==> src/rtl/approx_rca_pipe.sv <==
// approx_rca_pipe: two-stage pipelined approximate ripple-carry adder with a
// valid/ready handshake.
//   - The low k bit positions (k = min(in_k, APPROX_MAX)) use the approximate
//     cell S = (X|Y)&~Z, Cout = 0. The rest are exact full adders.
//   - Stage 1 adds bits [WIDTH/2-1:0]. Stage 2 adds the upper half and
//     produces the carry-out into the output register.
// Ports:
//   clk, rst               clock; asynchronous active-high reset
//   in_valid/in_ready      operand beat handshake (in_a, in_b, in_k)
//   out_valid/out_ready    result beat handshake (out_sum[WIDTH:0], out_k)
//   mon_* (ERR_MON_EN)     error monitor: clear input, count/nonzero/sum/
//                          square/max statistics of e = a_lo & b_lo
// Build option: define ERR_MON_EN to compile in the error monitor.

module approx_fa (
  input  logic x,
  input  logic y,
  input  logic z,
  input  logic approx,
  output logic s,
  output logic co
);
  // The approximate cell never produces a carry, which is what makes the
  // low k bits collapse to a|b when the chain starts with Cz = 0.
  assign s  = approx ? ((x | y) & ~z) : (x ^ y ^ z);
  assign co = approx ? 1'b0 : ((x & y) | (z & (x ^ y)));
endmodule

module approx_rca_pipe #(
  parameter int WIDTH      = 16,
  parameter int APPROX_MAX = 4,
  parameter int KW         = $clog2(APPROX_MAX + 1)
) (
  input  logic             clk,
  input  logic             rst,
  input  logic             in_valid,
  output logic             in_ready,
  input  logic [WIDTH-1:0] in_a,
  input  logic [WIDTH-1:0] in_b,
  input  logic [KW-1:0]    in_k,
  output logic             out_valid,
  input  logic             out_ready,
  output logic [WIDTH:0]   out_sum,
  output logic [KW-1:0]    out_k
`ifdef ERR_MON_EN
  ,
  input  logic                  mon_clr,
  output logic [31:0]           mon_cnt,
  output logic [31:0]           mon_nz,
  output logic [31:0]           mon_err_sum,
  output logic [47:0]           mon_err_sq,
  output logic [APPROX_MAX-1:0] mon_err_max
`endif
);

  localparam int H  = WIDTH / 2;
  localparam int HU = WIDTH - H;

  typedef struct packed {
    logic [H-1:0]  lo;
    logic          c;
    logic [HU-1:0] a_hi;
    logic [HU-1:0] b_hi;
    logic [KW-1:0] k;
`ifdef ERR_MON_EN
    logic [APPROX_MAX-1:0] e;
`endif
  } s1_t;

  // vld_pipe[1]: stage-1 register full, vld_pipe[2]: output register full
  logic [2:1] vld_pipe;
  logic       s1_adv;
  s1_t        s1_q;

  assign s1_adv    = ~vld_pipe[2] | out_ready;
  assign in_ready  = ~vld_pipe[1] | s1_adv;
  assign out_valid = vld_pipe[2];

  // ---------------- stage 1: low half, approximate cells allowed
  logic [KW-1:0] k_eff;
  logic [H-1:0]  amask;
  logic [H-1:0]  lo_sum;
  logic [H:0]    c1;

  assign k_eff = (in_k > KW'(APPROX_MAX)) ? KW'(APPROX_MAX) : in_k;
  assign c1[0] = 1'b0;

  for (genvar i = 0; i < H; i++) begin : g_lo
    assign amask[i] = (int'(k_eff) > i);
    approx_fa u_fa (
      .x(in_a[i]), .y(in_b[i]), .z(c1[i]), .approx(amask[i]),
      .s(lo_sum[i]), .co(c1[i+1])
    );
  end

  s1_t s1_d;
  always_comb begin
    s1_d      = '0;
    s1_d.lo   = lo_sum;
    s1_d.c    = c1[H];
    s1_d.a_hi = in_a[WIDTH-1:H];
    s1_d.b_hi = in_b[WIDTH-1:H];
    s1_d.k    = k_eff;
`ifdef ERR_MON_EN
    // Error of this beat: the AND terms the approximate cells dropped.
    s1_d.e    = in_a[APPROX_MAX-1:0] & in_b[APPROX_MAX-1:0] & amask[APPROX_MAX-1:0];
`endif
  end

  always_ff @(posedge clk or posedge rst) begin
    if (rst) begin
      vld_pipe[1] <= 1'b0;
      s1_q        <= '0;
    end else if (in_ready) begin
      vld_pipe[1] <= in_valid;
      if (in_valid) s1_q <= s1_d;
    end
  end

  // ---------------- stage 2: upper half, always exact
  logic [HU-1:0] hi_sum;
  logic [HU:0]   c2;

  assign c2[0] = s1_q.c;

  for (genvar i = 0; i < HU; i++) begin : g_hi
    approx_fa u_fa (
      .x(s1_q.a_hi[i]), .y(s1_q.b_hi[i]), .z(c2[i]), .approx(1'b0),
      .s(hi_sum[i]), .co(c2[i+1])
    );
  end

`ifdef ERR_MON_EN
  logic [APPROX_MAX-1:0] e2;
`endif

  // Output register only loads on a real beat, so a stalled result holds.
  always_ff @(posedge clk or posedge rst) begin
    if (rst) begin
      vld_pipe[2] <= 1'b0;
      out_sum     <= '0;
      out_k       <= '0;
`ifdef ERR_MON_EN
      e2          <= '0;
`endif
    end else if (s1_adv) begin
      vld_pipe[2] <= vld_pipe[1];
      if (vld_pipe[1]) begin
        out_sum <= {c2[HU], hi_sum, s1_q.lo};
        out_k   <= s1_q.k;
`ifdef ERR_MON_EN
        e2      <= s1_q.e;
`endif
      end
    end
  end

`ifdef ERR_MON_EN
  // ---------------- error monitor, saturating accumulators
  logic [2*APPROX_MAX-1:0] e_sq;
  logic [32:0]             cnt_n, nz_n, sum_n;
  logic [48:0]             sq_n;

  assign e_sq  = (2*APPROX_MAX)'(e2) * (2*APPROX_MAX)'(e2);
  assign cnt_n = {1'b0, mon_cnt} + 33'd1;
  assign nz_n  = {1'b0, mon_nz} + 33'(e2 != '0);
  assign sum_n = {1'b0, mon_err_sum} + 33'(e2);
  assign sq_n  = {1'b0, mon_err_sq} + 49'(e_sq);

  always_ff @(posedge clk or posedge rst) begin
    if (rst) begin
      mon_cnt     <= '0;
      mon_nz      <= '0;
      mon_err_sum <= '0;
      mon_err_sq  <= '0;
      mon_err_max <= '0;
    end else if (mon_clr) begin
      // clear takes priority over a coincident output beat
      mon_cnt     <= '0;
      mon_nz      <= '0;
      mon_err_sum <= '0;
      mon_err_sq  <= '0;
      mon_err_max <= '0;
    end else if (out_valid && out_ready) begin
      mon_cnt     <= cnt_n[32] ? '1 : cnt_n[31:0];
      mon_nz      <= nz_n[32]  ? '1 : nz_n[31:0];
      mon_err_sum <= sum_n[32] ? '1 : sum_n[31:0];
      mon_err_sq  <= sq_n[48]  ? '1 : sq_n[47:0];
      if (e2 > mon_err_max) mon_err_max <= e2;
    end
  end
`endif

endmodule
==> config.mk <==
export PLATFORM = asap7
export DESIGN_NAME = approx_rca_pipe
export DESIGN_NICKNAME = d
export VERILOG_FILES = /design/src/rtl/approx_rca_pipe.sv
export SDC_FILE = /design/constraint.sdc
export NUM_CORES = 1
export LEC_CHECK = 0
export BUFFER_PORTS_ARGS = -buffer_cell BUFx2_ASAP7_75t_R
export CAP_MARGIN = 20
export CORE_MARGIN = 1
export CORE_UTILIZATION = 45
export CORNER = TC
export CTS_CLUSTER_DIAMETER = 25
export DETAILED_ROUTE_END_ITERATION = 8
export GPL_TIMING_DRIVEN = 0
export PLACE_DENSITY_LB_ADDON = 0.08
export SLEW_MARGIN = 20
export SYNTH_ARGS = -nofsm -noshare
export SYNTH_HDL_FRONTEND = slang
export SYNTH_SLANG_ARGS = --single-unit
export TNS_END_PERCENT = 20
==> constraint.sdc <==
# times in ps, capacitances in fF
create_clock -name clk -period 777 [get_ports clk]
set_input_delay 0 -clock clk [delete_from_list [all_inputs] [get_ports clk]]
set_output_delay 0 -clock clk [all_outputs]
set_load 0.5 [all_outputs]
==> asap7_excerpts/config.mk <==
# Some lines of asap7/config.mk
# A value set with ?= is a default, which the design's own settings replace.
export DONT_USE_CELLS          = *x1p*_ASAP7* *xp*_ASAP7*
export DONT_USE_CELLS          += SDF* ICG*
export IO_PLACER_H             ?= M4
export IO_PLACER_V             ?= M5
export PLACE_DENSITY ?= 0.60
export MIN_ROUTING_LAYER       ?= M2
export MIN_CLK_ROUTING_LAYER   ?= M4
export MAX_ROUTING_LAYER       ?= M7
==> asap7_excerpts/tech.lef <==
# Some lines of asap7/lef/asap7_tech_1x_201209.lef
LAYER M2
  TYPE ROUTING ;
  DIRECTION HORIZONTAL ;
  WIDTH 0.018 ;
  PITCH 0.045 0.036 ;
END M2
LAYER M3
  TYPE ROUTING ;
  DIRECTION VERTICAL ;
  PITCH 0.036 ;
  WIDTH 0.018 ;
END M3
LAYER M4
  TYPE ROUTING ;
  DIRECTION HORIZONTAL ;
  PITCH 0.048 ;
  WIDTH 0.024 ;
END M4
LAYER M5
  TYPE ROUTING ;
  DIRECTION VERTICAL ;
  PITCH 0.048 ;
  WIDTH 0.024 ;
END M5
LAYER M6
  TYPE ROUTING ;
  DIRECTION HORIZONTAL ;
  PITCH 0.064 ;
  WIDTH 0.032 ;
END M6
LAYER M7
  TYPE ROUTING ;
  DIRECTION VERTICAL ;
  PITCH 0.064 ;
  WIDTH 0.032 ;
  TYPE ROUTING ;
  DIRECTION VERTICAL ;
END M7
# Some lines of asap7/lef/asap7sc7p5t_28_R_1x_220121a.lef
SITE asap7sc7p5t
  CLASS CORE ;
  SIZE 0.054 BY 0.270 ;
END asap7sc7p5t
==> asap7_excerpts/setRC.tcl <==
# Some lines of asap7/setRC.tcl
# kohm/um and fF/um, for estimates until the routed wires are extracted.
set_layer_rc -layer M2 -resistance 4.62311E-02 -capacitance 1.84542E-01
set_layer_rc -layer M3 -resistance 3.63251E-02 -capacitance 1.53955E-01
set_layer_rc -layer M4 -resistance 2.03083E-02 -capacitance 1.89434E-01
set_layer_rc -layer M5 -resistance 1.93005E-02 -capacitance 1.71593E-01
set_layer_rc -layer M6 -resistance 1.18619E-02 -capacitance 1.76146E-01
set_layer_rc -layer M7 -resistance 1.25311E-02 -capacitance 1.47030E-01
set_wire_rc -signal -resistance 3.23151E-02 -capacitance 1.73323E-01
set_wire_rc -clock -resistance 5.13971E-02 -capacitance 1.44549E-01
==> asap7_excerpts/cells.lib <==
/* Excerpt of the cell library that the flow read, with its values unchanged. It holds, for a
   selection of cell families, the type with the most total area after synthesis of the first run.
   It also covers part of the worst setup path after synthesis of the first run. Some of that path's
   arcs have their delay table, in full. Where several tables fit an arc's edges, the slowest sets
   its delay; tables that set no delay on this path are left out. Further tables are examples, with
   their first few index points only. Units and nominal conditions, the same in each file, are given
   once. Other cells, attributes and tables are omitted. */
/* asap7/lib/NLDM/asap7sc7p5t_INVBUF_RVT_TT_nldm_220122.lib.gz */
library (asap7sc7p5t_INVBUF_RVT_TT_nldm_211120) {
  delay_model : table_lookup;
  capacitive_load_unit (1,ff);
  leakage_power_unit : "1pW";
  time_unit : "1ps";
  voltage_unit : "1V";
  nom_temperature : 25;
  nom_voltage : 0.7;
  operating_conditions (PVT_0P7V_25C) {
    process : 1;
    temperature : 25;
    voltage : 0.7;
  }
  lu_table_template (delay_template_7x7_x1) {
    variable_1 : input_net_transition;
    variable_2 : total_output_net_capacitance;
  }
  cell (INVx1_ASAP7_75t_R) {
    area : 0.04374;
    leakage_power () {
      value : 51.1588;
    }
    pin (Y) {
      direction : output;
      function : "!A";
      max_capacitance : 46.08;
      timing () {
        related_pin : "A";
        timing_sense : negative_unate;
        timing_type : combinational;
        cell_fall (delay_template_7x7_x1) {
          index_1 ("5, 10, 20, 40, 80, 160, 320");
          index_2 ("0.72, 1.44, 2.88, 5.76, 11.52, 23.04, 46.08");
          values ( \
            "6.00518, 8.39622, 13.0781, 22.4237, 41.1426, 78.379, 153.031", \
            "7.71302, 10.1596, 14.8368, 24.1492, 42.761, 80.0613, 154.617", \
            "10.1061, 13.3743, 18.4017, 27.697, 46.399, 83.5346, 158.105", \
            "13.269, 17.8226, 24.5832, 35.049, 53.655, 90.7296, 165.181", \
            "17.3575, 23.7179, 33.1966, 47.1425, 68.0362, 105.158, 179.514", \
            "22.5185, 31.2389, 44.3655, 63.7283, 92.1292, 134.491, 208.906", \
            "28.6074, 40.4989, 58.5851, 85.3283, 124.678, 182.428, 267.697" \
          );
        }
      }
    }
    pin (A) {
      direction : input;
      capacitance : 0.619928;
    }
  }
}
/* asap7/lib/NLDM/asap7sc7p5t_OA_RVT_TT_nldm_211120.lib.gz */
library (asap7sc7p5t_OA_RVT_TT_nldm_211120) {
  cell (OA21x2_ASAP7_75t_R) {
    area : 0.10206;
    leakage_power () {
      value : 177.822;
    }
    pin (Y) {
      direction : output;
      function : "(A1 * B) + (A2 * B)";
      max_capacitance : 92.16;
    }
    pin (A1) {
      direction : input;
      capacitance : 0.554684;
    }
    pin (A2) {
      direction : input;
      capacitance : 0.584891;
    }
    pin (B) {
      direction : input;
      capacitance : 0.572654;
    }
  }
}
/* asap7/lib/NLDM/asap7sc7p5t_SEQ_RVT_TT_nldm_220123.lib */
library (asap7sc7p5t_SEQ_RVT_TT_nldm_220123) {
  power_lut_template (passive_power_template_7x1) {
    variable_1 : input_transition_time;
  }
  cell (DFFASRHQNx1_ASAP7_75t_R) {
    area : 0.37908;
    leakage_power () {
      value : 288.555;
    }
    pin (QN) {
      direction : output;
      function : "IQN";
      max_capacitance : 46.08;
    }
    pin (CLK) {
      direction : input;
      capacitance : 0.462899;
      internal_power () {
        when : "(!D * !RESETN * !SETN * !QN)";
        rise_power (passive_power_template_7x1) {
          index_1 ("5, 10");
          values ( \
            "0.267014, 0.264108" \
          );
        }
      }
    }
    pin (D) {
      direction : input;
      capacitance : 0.561679;
    }
    pin (RESETN) {
      direction : input;
      capacitance : 0.73979;
    }
    pin (SETN) {
      direction : input;
      capacitance : 1.07945;
    }
    ff (IQN,IQNN) {
      clear : "!SETN";
      clocked_on : "CLK";
      next_state : "!D";
      preset : "!RESETN";
    }
  }
}
/* asap7/lib/NLDM/asap7sc7p5t_SIMPLE_RVT_TT_nldm_211120.lib.gz */
library (asap7sc7p5t_SIMPLE_RVT_TT_nldm_211120) {
  lu_table_template (delay_template_7x7_x1) {
    variable_1 : input_net_transition;
    variable_2 : total_output_net_capacitance;
  }
  cell (FAx1_ASAP7_75t_R) {
    area : 0.20412;
    leakage_power () {
      value : 212.189;
    }
    pin (CON) {
      direction : output;
      function : "(!A * !B) + (!A * !CI) + (!B * !CI)";
      max_capacitance : 46.08;
      timing () {
        related_pin : "B";
        timing_sense : negative_unate;
        timing_type : combinational;
        when : "(!A * CI)";
        cell_rise (delay_template_7x7_x1) {
          index_1 ("5, 10, 20, 40, 80, 160, 320");
          index_2 ("0.72, 1.44, 2.88, 5.76, 11.52, 23.04, 46.08");
          values ( \
            "20.7294, 26.5292, 37.8687, 60.2859, 104.902, 193.974, 371.953", \
            "22.0323, 27.8644, 39.2851, 61.7625, 106.419, 195.523, 373.518", \
            "25.1712, 31.0582, 42.4856, 65.0766, 109.92, 198.8, 376.758", \
            "31.3969, 37.3889, 48.8179, 71.462, 115.987, 204.983, 383.017", \
            "40.8673, 48.7859, 62.1696, 84.9943, 129.449, 218.753, 396.811", \
            "53.9354, 64.2032, 82.0379, 110.416, 156.685, 245.6, 424.186", \
            "71.8345, 85.1595, 108.977, 146.849, 206.758, 299.772, 477.498" \
          );
        }
      }
    }
    pin (SN) {
      direction : output;
      function : "(A * B * !CI) + (A * !B * CI) + (!A * B * CI) + (!A * !B * !CI)";
      max_capacitance : 46.08;
    }
    pin (A) {
      direction : input;
      capacitance : 1.82696;
    }
    pin (B) {
      direction : input;
      capacitance : 1.99671;
    }
    pin (CI) {
      direction : input;
      capacitance : 1.49446;
    }
  }
  cell (NAND2x1_ASAP7_75t_R) {
    area : 0.08748;
    leakage_power () {
      value : 91.2355;
    }
    pin (Y) {
      direction : output;
      function : "(!A) + (!B)";
      max_capacitance : 46.08;
    }
    pin (A) {
      direction : input;
      capacitance : 0.990183;
    }
    pin (B) {
      direction : input;
      capacitance : 0.990331;
    }
  }
}
## Use of the excerpt's cells after synthesis of the first run

Cells by type:

| cell type | number | area of all instances (sq um) |
|---|---|---|
| DFFASRHQNx1 | 50 | 18.954 |
| OA21x2 | 40 | 4.082 |
| FAx1 | 13 | 2.654 |
| INVx1 | 57 | 2.493 |
| NAND2x1 | 24 | 2.100 |
| other types (20) | 74 | 7.275 |
| all cells | 258 | 37.558 |

## Worst setup path after synthesis of the first run, arc by arc

No wires, ideal clock.

| start of the path | value |
|---|---|
| path type | register to register |
| clock arrival at the launching flip-flop | 0.0 ps |

Arcs:

| cell type | arc | edge in and out | slew at the input (ps) | output load (fF) | arc delay (ps) | arrival at the output (ps) |
|---|---|---|---|---|---|---|
| DFFASRHQNx1 | CLK->QN | rise->rise | 0.0 | 0.62 | 48.8 | 48.8 |
| INVx1 | A->Y | rise->fall | 18.1 | 2.57 | 16.6 | 65.5 |
| FAx1 | B->CON | fall->rise | 20.7 | 0.62 | 24.6 | 90.1 |
| INVx1 | A->Y | rise->fall | 33.9 | 1.49 | 16.7 | 106.8 |
| FAx1 | CI->CON | fall->rise | 18.2 | 0.62 | 21.7 | 128.5 |
| INVx1 | A->Y | rise->fall | 34.0 | 1.49 | 16.7 | 145.2 |
| FAx1 | CI->CON | fall->rise | 18.3 | 0.62 | 21.7 | 167.0 |
| INVx1 | A->Y | rise->fall | 34.0 | 1.49 | 16.7 | 183.7 |
| FAx1 | CI->CON | fall->rise | 18.3 | 0.62 | 21.7 | 205.5 |
| INVx1 | A->Y | rise->fall | 34.0 | 1.49 | 16.7 | 222.2 |
| FAx1 | CI->CON | fall->rise | 18.3 | 0.62 | 21.7 | 243.9 |
| INVx1 | A->Y | rise->fall | 34.0 | 1.49 | 16.7 | 260.7 |
| FAx1 | CI->CON | fall->rise | 18.3 | 0.62 | 21.7 | 282.4 |
| INVx1 | A->Y | rise->fall | 34.0 | 1.49 | 16.7 | 299.1 |
| FAx1 | CI->CON | fall->rise | 18.3 | 0.62 | 21.7 | 320.9 |
| INVx1 | A->Y | rise->fall | 34.0 | 1.49 | 16.7 | 337.6 |
| FAx1 | CI->SN | fall->fall | 18.3 | 0.95 | 44.9 | 382.5 |
| NAND2x1 | A->Y | fall->rise | 31.3 | 0.57 | 18.2 | 400.6 |
| OA21x2 | B->Y | rise->rise | 17.6 | 0.56 | 22.4 | 423.1 |

| at the end point | value |
|---|---|
| arrival | 423.1 ps |
| required time | 758.2 ps |
| setup slack | 335.1 ps |

==> impl_results.md, run 1 <==
* Sink Count at 50
* Simple-gate portion of the synthesized area at between 10% and 20%
* Setup repair after global routing missed its margin: false
* Post-route DRC at 0
* Worst VDD drop at a little under 1 mV
* Fillers at 499
* Largest net degree at the start of global routing at 27
* Initial DRC Count at slightly below 70
* Number of CTS-inserted buffers at 5
* Critical path data arrival time at roughly 520 ps
* Nets@finish at 513
* Fin crit share at 61.8%
* Placement Rows at 33
* Setup TNS at 0 ps
* R2R setup slack at between 200 and 300 ps
* RePlAce Congestion at just over 0.5
* # diodes at 0
* I/O pins at between 60 and 70
* Area Overhead vs Synth at 42.1%
* Starting density of the core at 46.5%
* Hpwl dp at 545 um
* Register area share after synthesis at between 50% and 60%
* Register Area at between 15 and 20 sq um
* Via Count at approximately 2800
* CP Class: reg -> reg
* Pwr Density at around 4100 mW/mm^2
* Clock transition at path regs at slightly above 40 ps
* Full die area at 124 sq um
* GR Overflow Total at 0
* Maxcap violations at 0
* Yosys reg bits at 50
* Leak at between 0.03 and 0.04 uW
* Largest delay share family, worst path: adder cells
* Non-filler cells, final at 527
* XOR/XNOR Fraction of Synth Area at 0%
* TritonCTS clock tree: built
* Commonest cells after routing, fill and taps aside: BUFx2, INVx1, DFFASRHQNx1, TIEHIx1, OA21x2
* Fraction of layout cells with a size suffix above 1 at between 40% and 50%
* Cell variety after synth at 25
* Routed len/inst at roughly 1.4 um
* Vias per cell at around 5.4
* Critical path startpoint category: register
* Post-Route WL at between 700 and 800 um
* Root buffer cell: BUFx2
* Avg Cell Area, Syn at approximately 0.15 sq um
* First-pass GRT wire length at about 1300 um
* Chip Height at roughly 11 um
* Placed cells at around 440
* Cell taking the most area after synthesis: DFFASRHQNx1
* Endpoints failing setup at 0
* Max_slew headroom at between 80% and 90%
* M3 wire length at roughly 360 um
* CP peak stage delay at ~63 ps
* ANT nets after route at 0
* M2 Wirelength at 268 um
* Max Slew Vio Count at 0
* Synth Instances at between 200 and 300
* Clock tree buffer depth at 2
* Compound-gate portion of the synthesized area at between 20% and 30%
* Crit-path cells: INVx1 -> FAx1 -> INVx1 -> FAx1 -> INVx1 -> FAx1 -> INVx1 -> FAx1 -> INVx1 -> FAx1 -> INVx1 -> FAx1 -> INVx1 -> FAx1 -> INVx1 -> FAx1 -> NAND2x1 -> OA21x2
* Ranking of synthesized cells by area: DFFASRHQNx1, OA21x2, FAx1
* CP Buf/Inv Count at 8
* Post-CTS setup buffers at 0
* Pre-antenna DRT Iters at 2
* H-tree levels at 2
* Synth top area share at between 50% and 60%
* Max Clk Rate at 2080 MHz
* Number of global-route vias before repair at around 2900
* Slowest-stage cell, CP: DFFASRHQNx1
* Worst EP required at roughly 820 ps
* Clock Latency Late Sink at around 56 ps
* Hold WC Path Type: in -> async
* Largest family of logic cells by synthesized area: compound AO/OA/AOI/OAI gates
* Total global-route track usage at 7.80%
* Clk_skew at between 4 and 5 ps
* M4 WL at around 70 um
* Die X at roughly 11 um
* Critical-path maximum fanout at 2
* Synth Cell Area at roughly 38 sq um
* Footprint of the multi-input gates at about 15 sq um
* Adder-cell area share of the yosys netlist at under 10%
* Core Area at ~81 sq um
* Fin crit period at a little under 500 ps
* Port Buf Inserts at 60
* Yosys synthesis warning count at 1
* Actual slew at the worst max-slew pin at between 60 and 70 ps
* Crit path capture type: register
* Commonest non-fill, non-tap cell in the layout: BUFx2
* Final Hold Fails at 0
* Outcome: finished clean
worst paths after layout:
| path | startpoint | endpoint | cells after the start |
|---|---|---|---|
| hold / removal | rst | out_sum[16]$_DFFE_PP0P_ | 6 |
| setup reg to reg | s1_q[3]$_DFFE_PP0P_ | out_sum[15]$_DFFE_PP0P_ | 18 |
| max in group asynchronous | rst | s1_q[20]$_DFFE_PP0P_ | 7 |
| hold reg to reg | s1_q[25]$_DFFE_PP0P_ | s1_q[25]$_DFFE_PP0P_ | 1 |
| min in group clk | in_b[5] | s1_q[25]$_DFFE_PP0P_ | 5 |
| setup / recovery | s1_q[3]$_DFFE_PP0P_ | out_sum[15]$_DFFE_PP0P_ | 18 |
where the power goes:
| part | switching, uW | total [uW] | internal [uW] |
|---|---|---|---|
| combinational | 40.5 | 89.4 | 48.9 |
| sequential | 6.56 | 96.8 | 90.2 |
| clock | 22.3 | 31.5 | 9.14 |
worst register-to-register path: stages (launching register included):
cell and delay [ps]:
DFFASRHQNx1 63, INVx1 18, FAx1 26, INVx1 17
FAx1 23, INVx1 18, FAx1 23, INVx1 17
FAx1 24, INVx1 19, FAx1 24, INVx1 17
FAx1 23, INVx1 17, FAx1 27, INVx1 19
FAx1 47, NAND2x1 20, OA21x2 23
timing repair:
action | 4_1_cts | 5_1_grt
hold buffers | 85 | 0
hold endpoints to repair | 82 | 0
resized for setup | 0 | 0
registers in the layout, indices dropped and copies added, names as in the netlist:
name       count
out_sum       17
out_k          3
vld_pipe       1
c2             1
out_valid      1
s1_q          27
kinds of logic (layout without fill, tap and decap cells):
logic type	Yosys count	in the layout
buffers and inverters	70	224
adders and majority gates	14	14
and+or+nand+nor	47	47
DFF	50	50
AOI/OAI and AO/OA	76	76
other	1	50
layer usage:
| metal | part of all wire [%] | up-vias | GRT usage, % |
|---|---|---|---|
| M7 | 0 | - | 0 |
| M1 | - | 1130 | - |
| M6 | 0 | 0 | 0 |
| M2 | 36 | 1512 | 16.7 |
| M5 | 5.4 | 0 | 2.92 |
| M3 | 49 | 146 | 15.8 |
| M4 | 9.4 | 39 | 2.78 |
per-stage QoR:
stage	area [sq um]	util (%)	hold WS [ps]	setup WS, ps	power (uW)
2_1_floorplan	39.7	-	-3.23	335	157
3_3_place_gp	46.0	56.9	17.2	308	177
3_5_place_dp	46.7	57.7	18.5	301	179
4_1_cts	53.4	66.0	4.40	290	219
5_1_grt	53.4	66.0	2.67	268	226
6_report	53.4	66.0	4.60	297	218
cell usage after synthesis:
cell and count:
INVx1 57, DFFASRHQNx1 50, OA21x2 40, NAND2x1 24, AO21x1 20, FAx1 13
OR3x1 8, BUFx2 7, NOR2x1 6, AND3x1 5, AOI21x1 5, OAI21x1 4
AOI22x1 3, BUFx3 3, BUFx6f 2, OA211x2 2, AND2x2 1, AND2x4 1
AO21x2 1, AO32x1 1, BUFx12f 1, MAJx2 1, OR2x2 1, OR4x1 1
TIEHIx1 1
area by class of cell:
class / instances / share of cell area (%)
tap: 66 / 3.61
timing repair buffer: 147 / 21.0
tie: 50 / 4.10
multi-input combinational: 137 / 27.6
clock buffer: 7 / 0.956
sequential: 50 / 35.5
inverter: 57 / 4.70
buffer: 13 / 2.49
No activity file was read; power rests on OpenSTA's default activity.
==> inputs of run 2 (changes only) <==
==> constraint.sdc (replaced) <==
# times in ps, capacitances in fF
create_clock -name clk -period 450 [get_ports clk]
set_input_delay 0 -clock clk [delete_from_list [all_inputs] [get_ports clk]]
set_output_delay 0 -clock clk [all_outputs]
set_load 0.5 [all_outputs]
==> run 2 against run 1 <==
  * The run now ends with negative setup slack unresolved
  * Utilization is essentially flat
  * Fmax up 0.54%
  * Global-route usage stayed put
  * Wire length grew 0.40%
  * Clock skew shrank 0.21 ps
  * Die area unchanged
  * Critical path type unchanged
  * Sequential power is 73% higher
  * Register-to-register slack worse by 320 ps
  * Non-clock buffer count stayed put
  * Setup slack got worse by 320 ps
  * Final cell count unchanged
  * Combinational power grew 72%
==> impl_results.md, run 2 (synthesis results as in run 1) <==
* Commonest cells after routing, fill and taps aside: BUFx2, INVx1, DFFASRHQNx1, TIEHIx1, OA21x2
* Worst Setup SP: s1_q[3]$_DFFE_PP0P_
* Critical-path maximum fanout at 2 (unchanged)
* Hold WC Path Type: in -> async
* Total global-route track usage at 7.80% (unchanged)
* Starting density of the core at 46.5% (unchanged)
* Actual slew at the worst max-slew pin at 62.1 ps (+0.866 ps)
* Sink Count at 50 (unchanged)
* H-tree levels at 2 (unchanged)
* RePlAce Congestion at 0.516 (unchanged)
* Post-route DRC at 0 (unchanged)
* GR Overflow Total at 0 (unchanged)
* Endpoints failing setup at 1 (+1)
* Core Area at 80.8 sq um (unchanged)
* Crit path capture type: register
* Post-CTS setup buffers at 0 (unchanged)
* Max reg flops at 27 (unchanged)
* Sequential power share at 44.5% (about the same)
* P_sw at 120 uW (+73%)
* Pre-CTS WS at -26.2 ps (-327 ps)
* M4 WL at 71 um (+1.4%)
* Largest registers: s1_q (27), out_sum (17), out_k (3)
* Pwr Density at 7050 mW/mm^2 (+73%)
* Sw frac at 32.0% (+0.093 points)
* Max_slew headroom at 80.6% (-0.27 points)
* Routed len/inst at 1.41 um (+0.40%)
* Via Count at 2827 (unchanged)
* Critical path data arrival time at 519 ps (-2 ps)
* Fin crit share at 106% (+44 points)
* R2R setup slack at -28 ps (-324 ps)
* Post-Route WL at 745 um (+0.40%)
* Largest net degree at the start of global routing at 27 (unchanged)
* Full die area at 124 sq um (unchanged)
* Area Overhead vs Synth at 42.2% (about the same)
* Reg-to-reg endpoint: out_sum[15]$_DFFE_PP0P_
* Fraction of layout cells with a size suffix above 1 at 47.1% (+0.43 points)
* Placement Rows at 33 (unchanged)
* Die X at 11.1 um (unchanged)
* Worst VDD drop at 1.71 mV (+74%)
* FF-to-FF Start: s1_q[3]$_DFFE_PP0P_
* Worst EP required at 491 ps (-326 ps)
* TritonCTS clock tree: built
* Port Buf Inserts at 60 (unchanged)
* Initial DRC Count at 74 (+7.2%)
* Leak at 0.0355 uW (+0.16%)
* Root buffer cell: BUFx2
* Clk_skew at 4.49 ps (-0.214 ps)
* I/O pins at 61 (unchanged)
* Pre-antenna DRT Iters at 2 (unchanged)
* ANT nets after route at 0 (unchanged)
* Outcome: complete, but fails checks
* Vias per cell at 5.36 (unchanged)
* Maxcap violations at 0 (unchanged)
* Final Hold Fails at 0 (unchanged)
* M3 wire length at 365 um (+0.83%)
* Clock transition at path regs at 42 ps (about the same)
* Fin crit period at 478 ps (-2.59 ps)
* Gate power share at 41.0% (about the same)
* M2 Wirelength at 267 um (-0.37%)
* Violated checks: negative setup slack
* Setup WS post-layout at -27.7 ps (-324 ps)
* # diodes at 0 (unchanged)
* Setup repair after global routing missed its margin: true
* CP endpoint: out_sum[15]$_DFFE_PP0P_
* Nets@finish at 513 (unchanged)
* Number of CTS-inserted buffers at 5 (unchanged)
* Commonest non-fill, non-tap cell in the layout: BUFx2
* Clock tree buffer depth at 2 (unchanged)
* First-pass GRT wire length at 1260 um (about the same)
* Reg with most FFs: s1_q
* Internal at 256 uW (+73%)
* Number of global-route vias before repair at 2883 (-0.10%)
* Clock Latency Late Sink at 55 ps (about the same)
* Clock share of power at 14.5% (about the same)
* Critical path startpoint category: register
* Max Slew Vio Count at 0 (unchanged)
* Reg2reg path depth at 18 (unchanged)
* Max Clk Rate at 2090 MHz (+0.54%)
* Hpwl dp at 545 um (unchanged)
* Chip Height at 11.1 um (unchanged)
* CP Class: reg -> reg
* Post-layout util at 66.1% (about the same)
run 2: cell types whose count changed in the layout (fill, tap and decap cells not counted):
cell   before  now
INVx1      56   54
INVx2       1    3
run 2: power by group through the flow:
stage	sequential, uW	clock, uW	combinational, uW
after floorplan	170	0	100
after global placement	172	0	134
after detailed placement	172	0	137
after CTS	167	55.3	156
after global routing	169	58.5	164
final	167	54.6	154
run 2: what timing repair did:
action / 4_1_cts / 5_1_grt
hold buffers: 85 / 0
endpoints found under the setup margin: 1 / 3
pin swaps: 0 / 1
gates cloned: 0 / 0
endpoints found under the hold margin: 82 / 0
gates resized for setup: 1 / 1
run 2: worst max-delay path, cell delays in order (launching register included):
cell         delay, ps
DFFASRHQNx1         68
INVx2               14
FAx1                24
INVx1               17
FAx1                22
INVx1               18
FAx1                23
INVx1               17
FAx1                24
INVx1               19
FAx1                23
INVx1               17
FAx1                23
INVx1               17
FAx1                27
INVx1               19
FAx1                47
NAND2x1             20
OA21x2              23
run 2: worst min path at each step:
stage | to | from | slack, ps | depth (start not counted)
after floorplan | out_valid$_DFFE_PP0P_ | out_ready | -3 | 1
after global placement | out_valid$_DFFE_PP0P_ | out_ready | 17 | 2
after detailed placement | out_valid$_DFFE_PP0P_ | out_ready | 18 | 2
after CTS | s1_q[20]$_DFFE_PP0P_ | in_a[0] | 4 | 4
after global routing | s1_q[20]$_DFFE_PP0P_ | in_a[0] | 3 | 4
final | out_sum[16]$_DFFE_PP0P_ | rst | 4 | 6
run 2: layout make-up:
| type | instances | area [sq um] |
|---|---|---|
| multi-input combinational | 137 | 14.7 |
| fill | 502 | 27.4 |
| timing repair buffer | 147 | 11.2 |
| clock buffer | 7 | 0.510 |
| buffer | 13 | 1.33 |
| sequential | 50 | 19.0 |
| inverter | 57 | 2.54 |
| tie | 50 | 2.19 |
| tap | 66 | 1.92 |
run 2: per-stage QoR:
stage	total power, uW	cell area (sq um)	cells	hold slack (ps)	TNS (ps)
floorplan	270	39.7	307	-3.23	0
global placement	306	46.0	433	17.2	-19.2
detailed placement	309	46.7	435	18.5	-26.2
CTS	378	53.4	527	4.40	-34.3
global route	391	53.4	527	2.67	-69.1
finish	376	53.4	527	4.16	-27.7
run 2: routing by layer:
metal  track usage, %  part of all wire (%)  vias up
M6                  0                     0        0
M7                  0                     0        -
M3               15.8                    49      147
M4               2.78                   9.5       39
M2               16.7                    36     1511
M1                  -                     -     1130
M5               2.92                   5.5        0
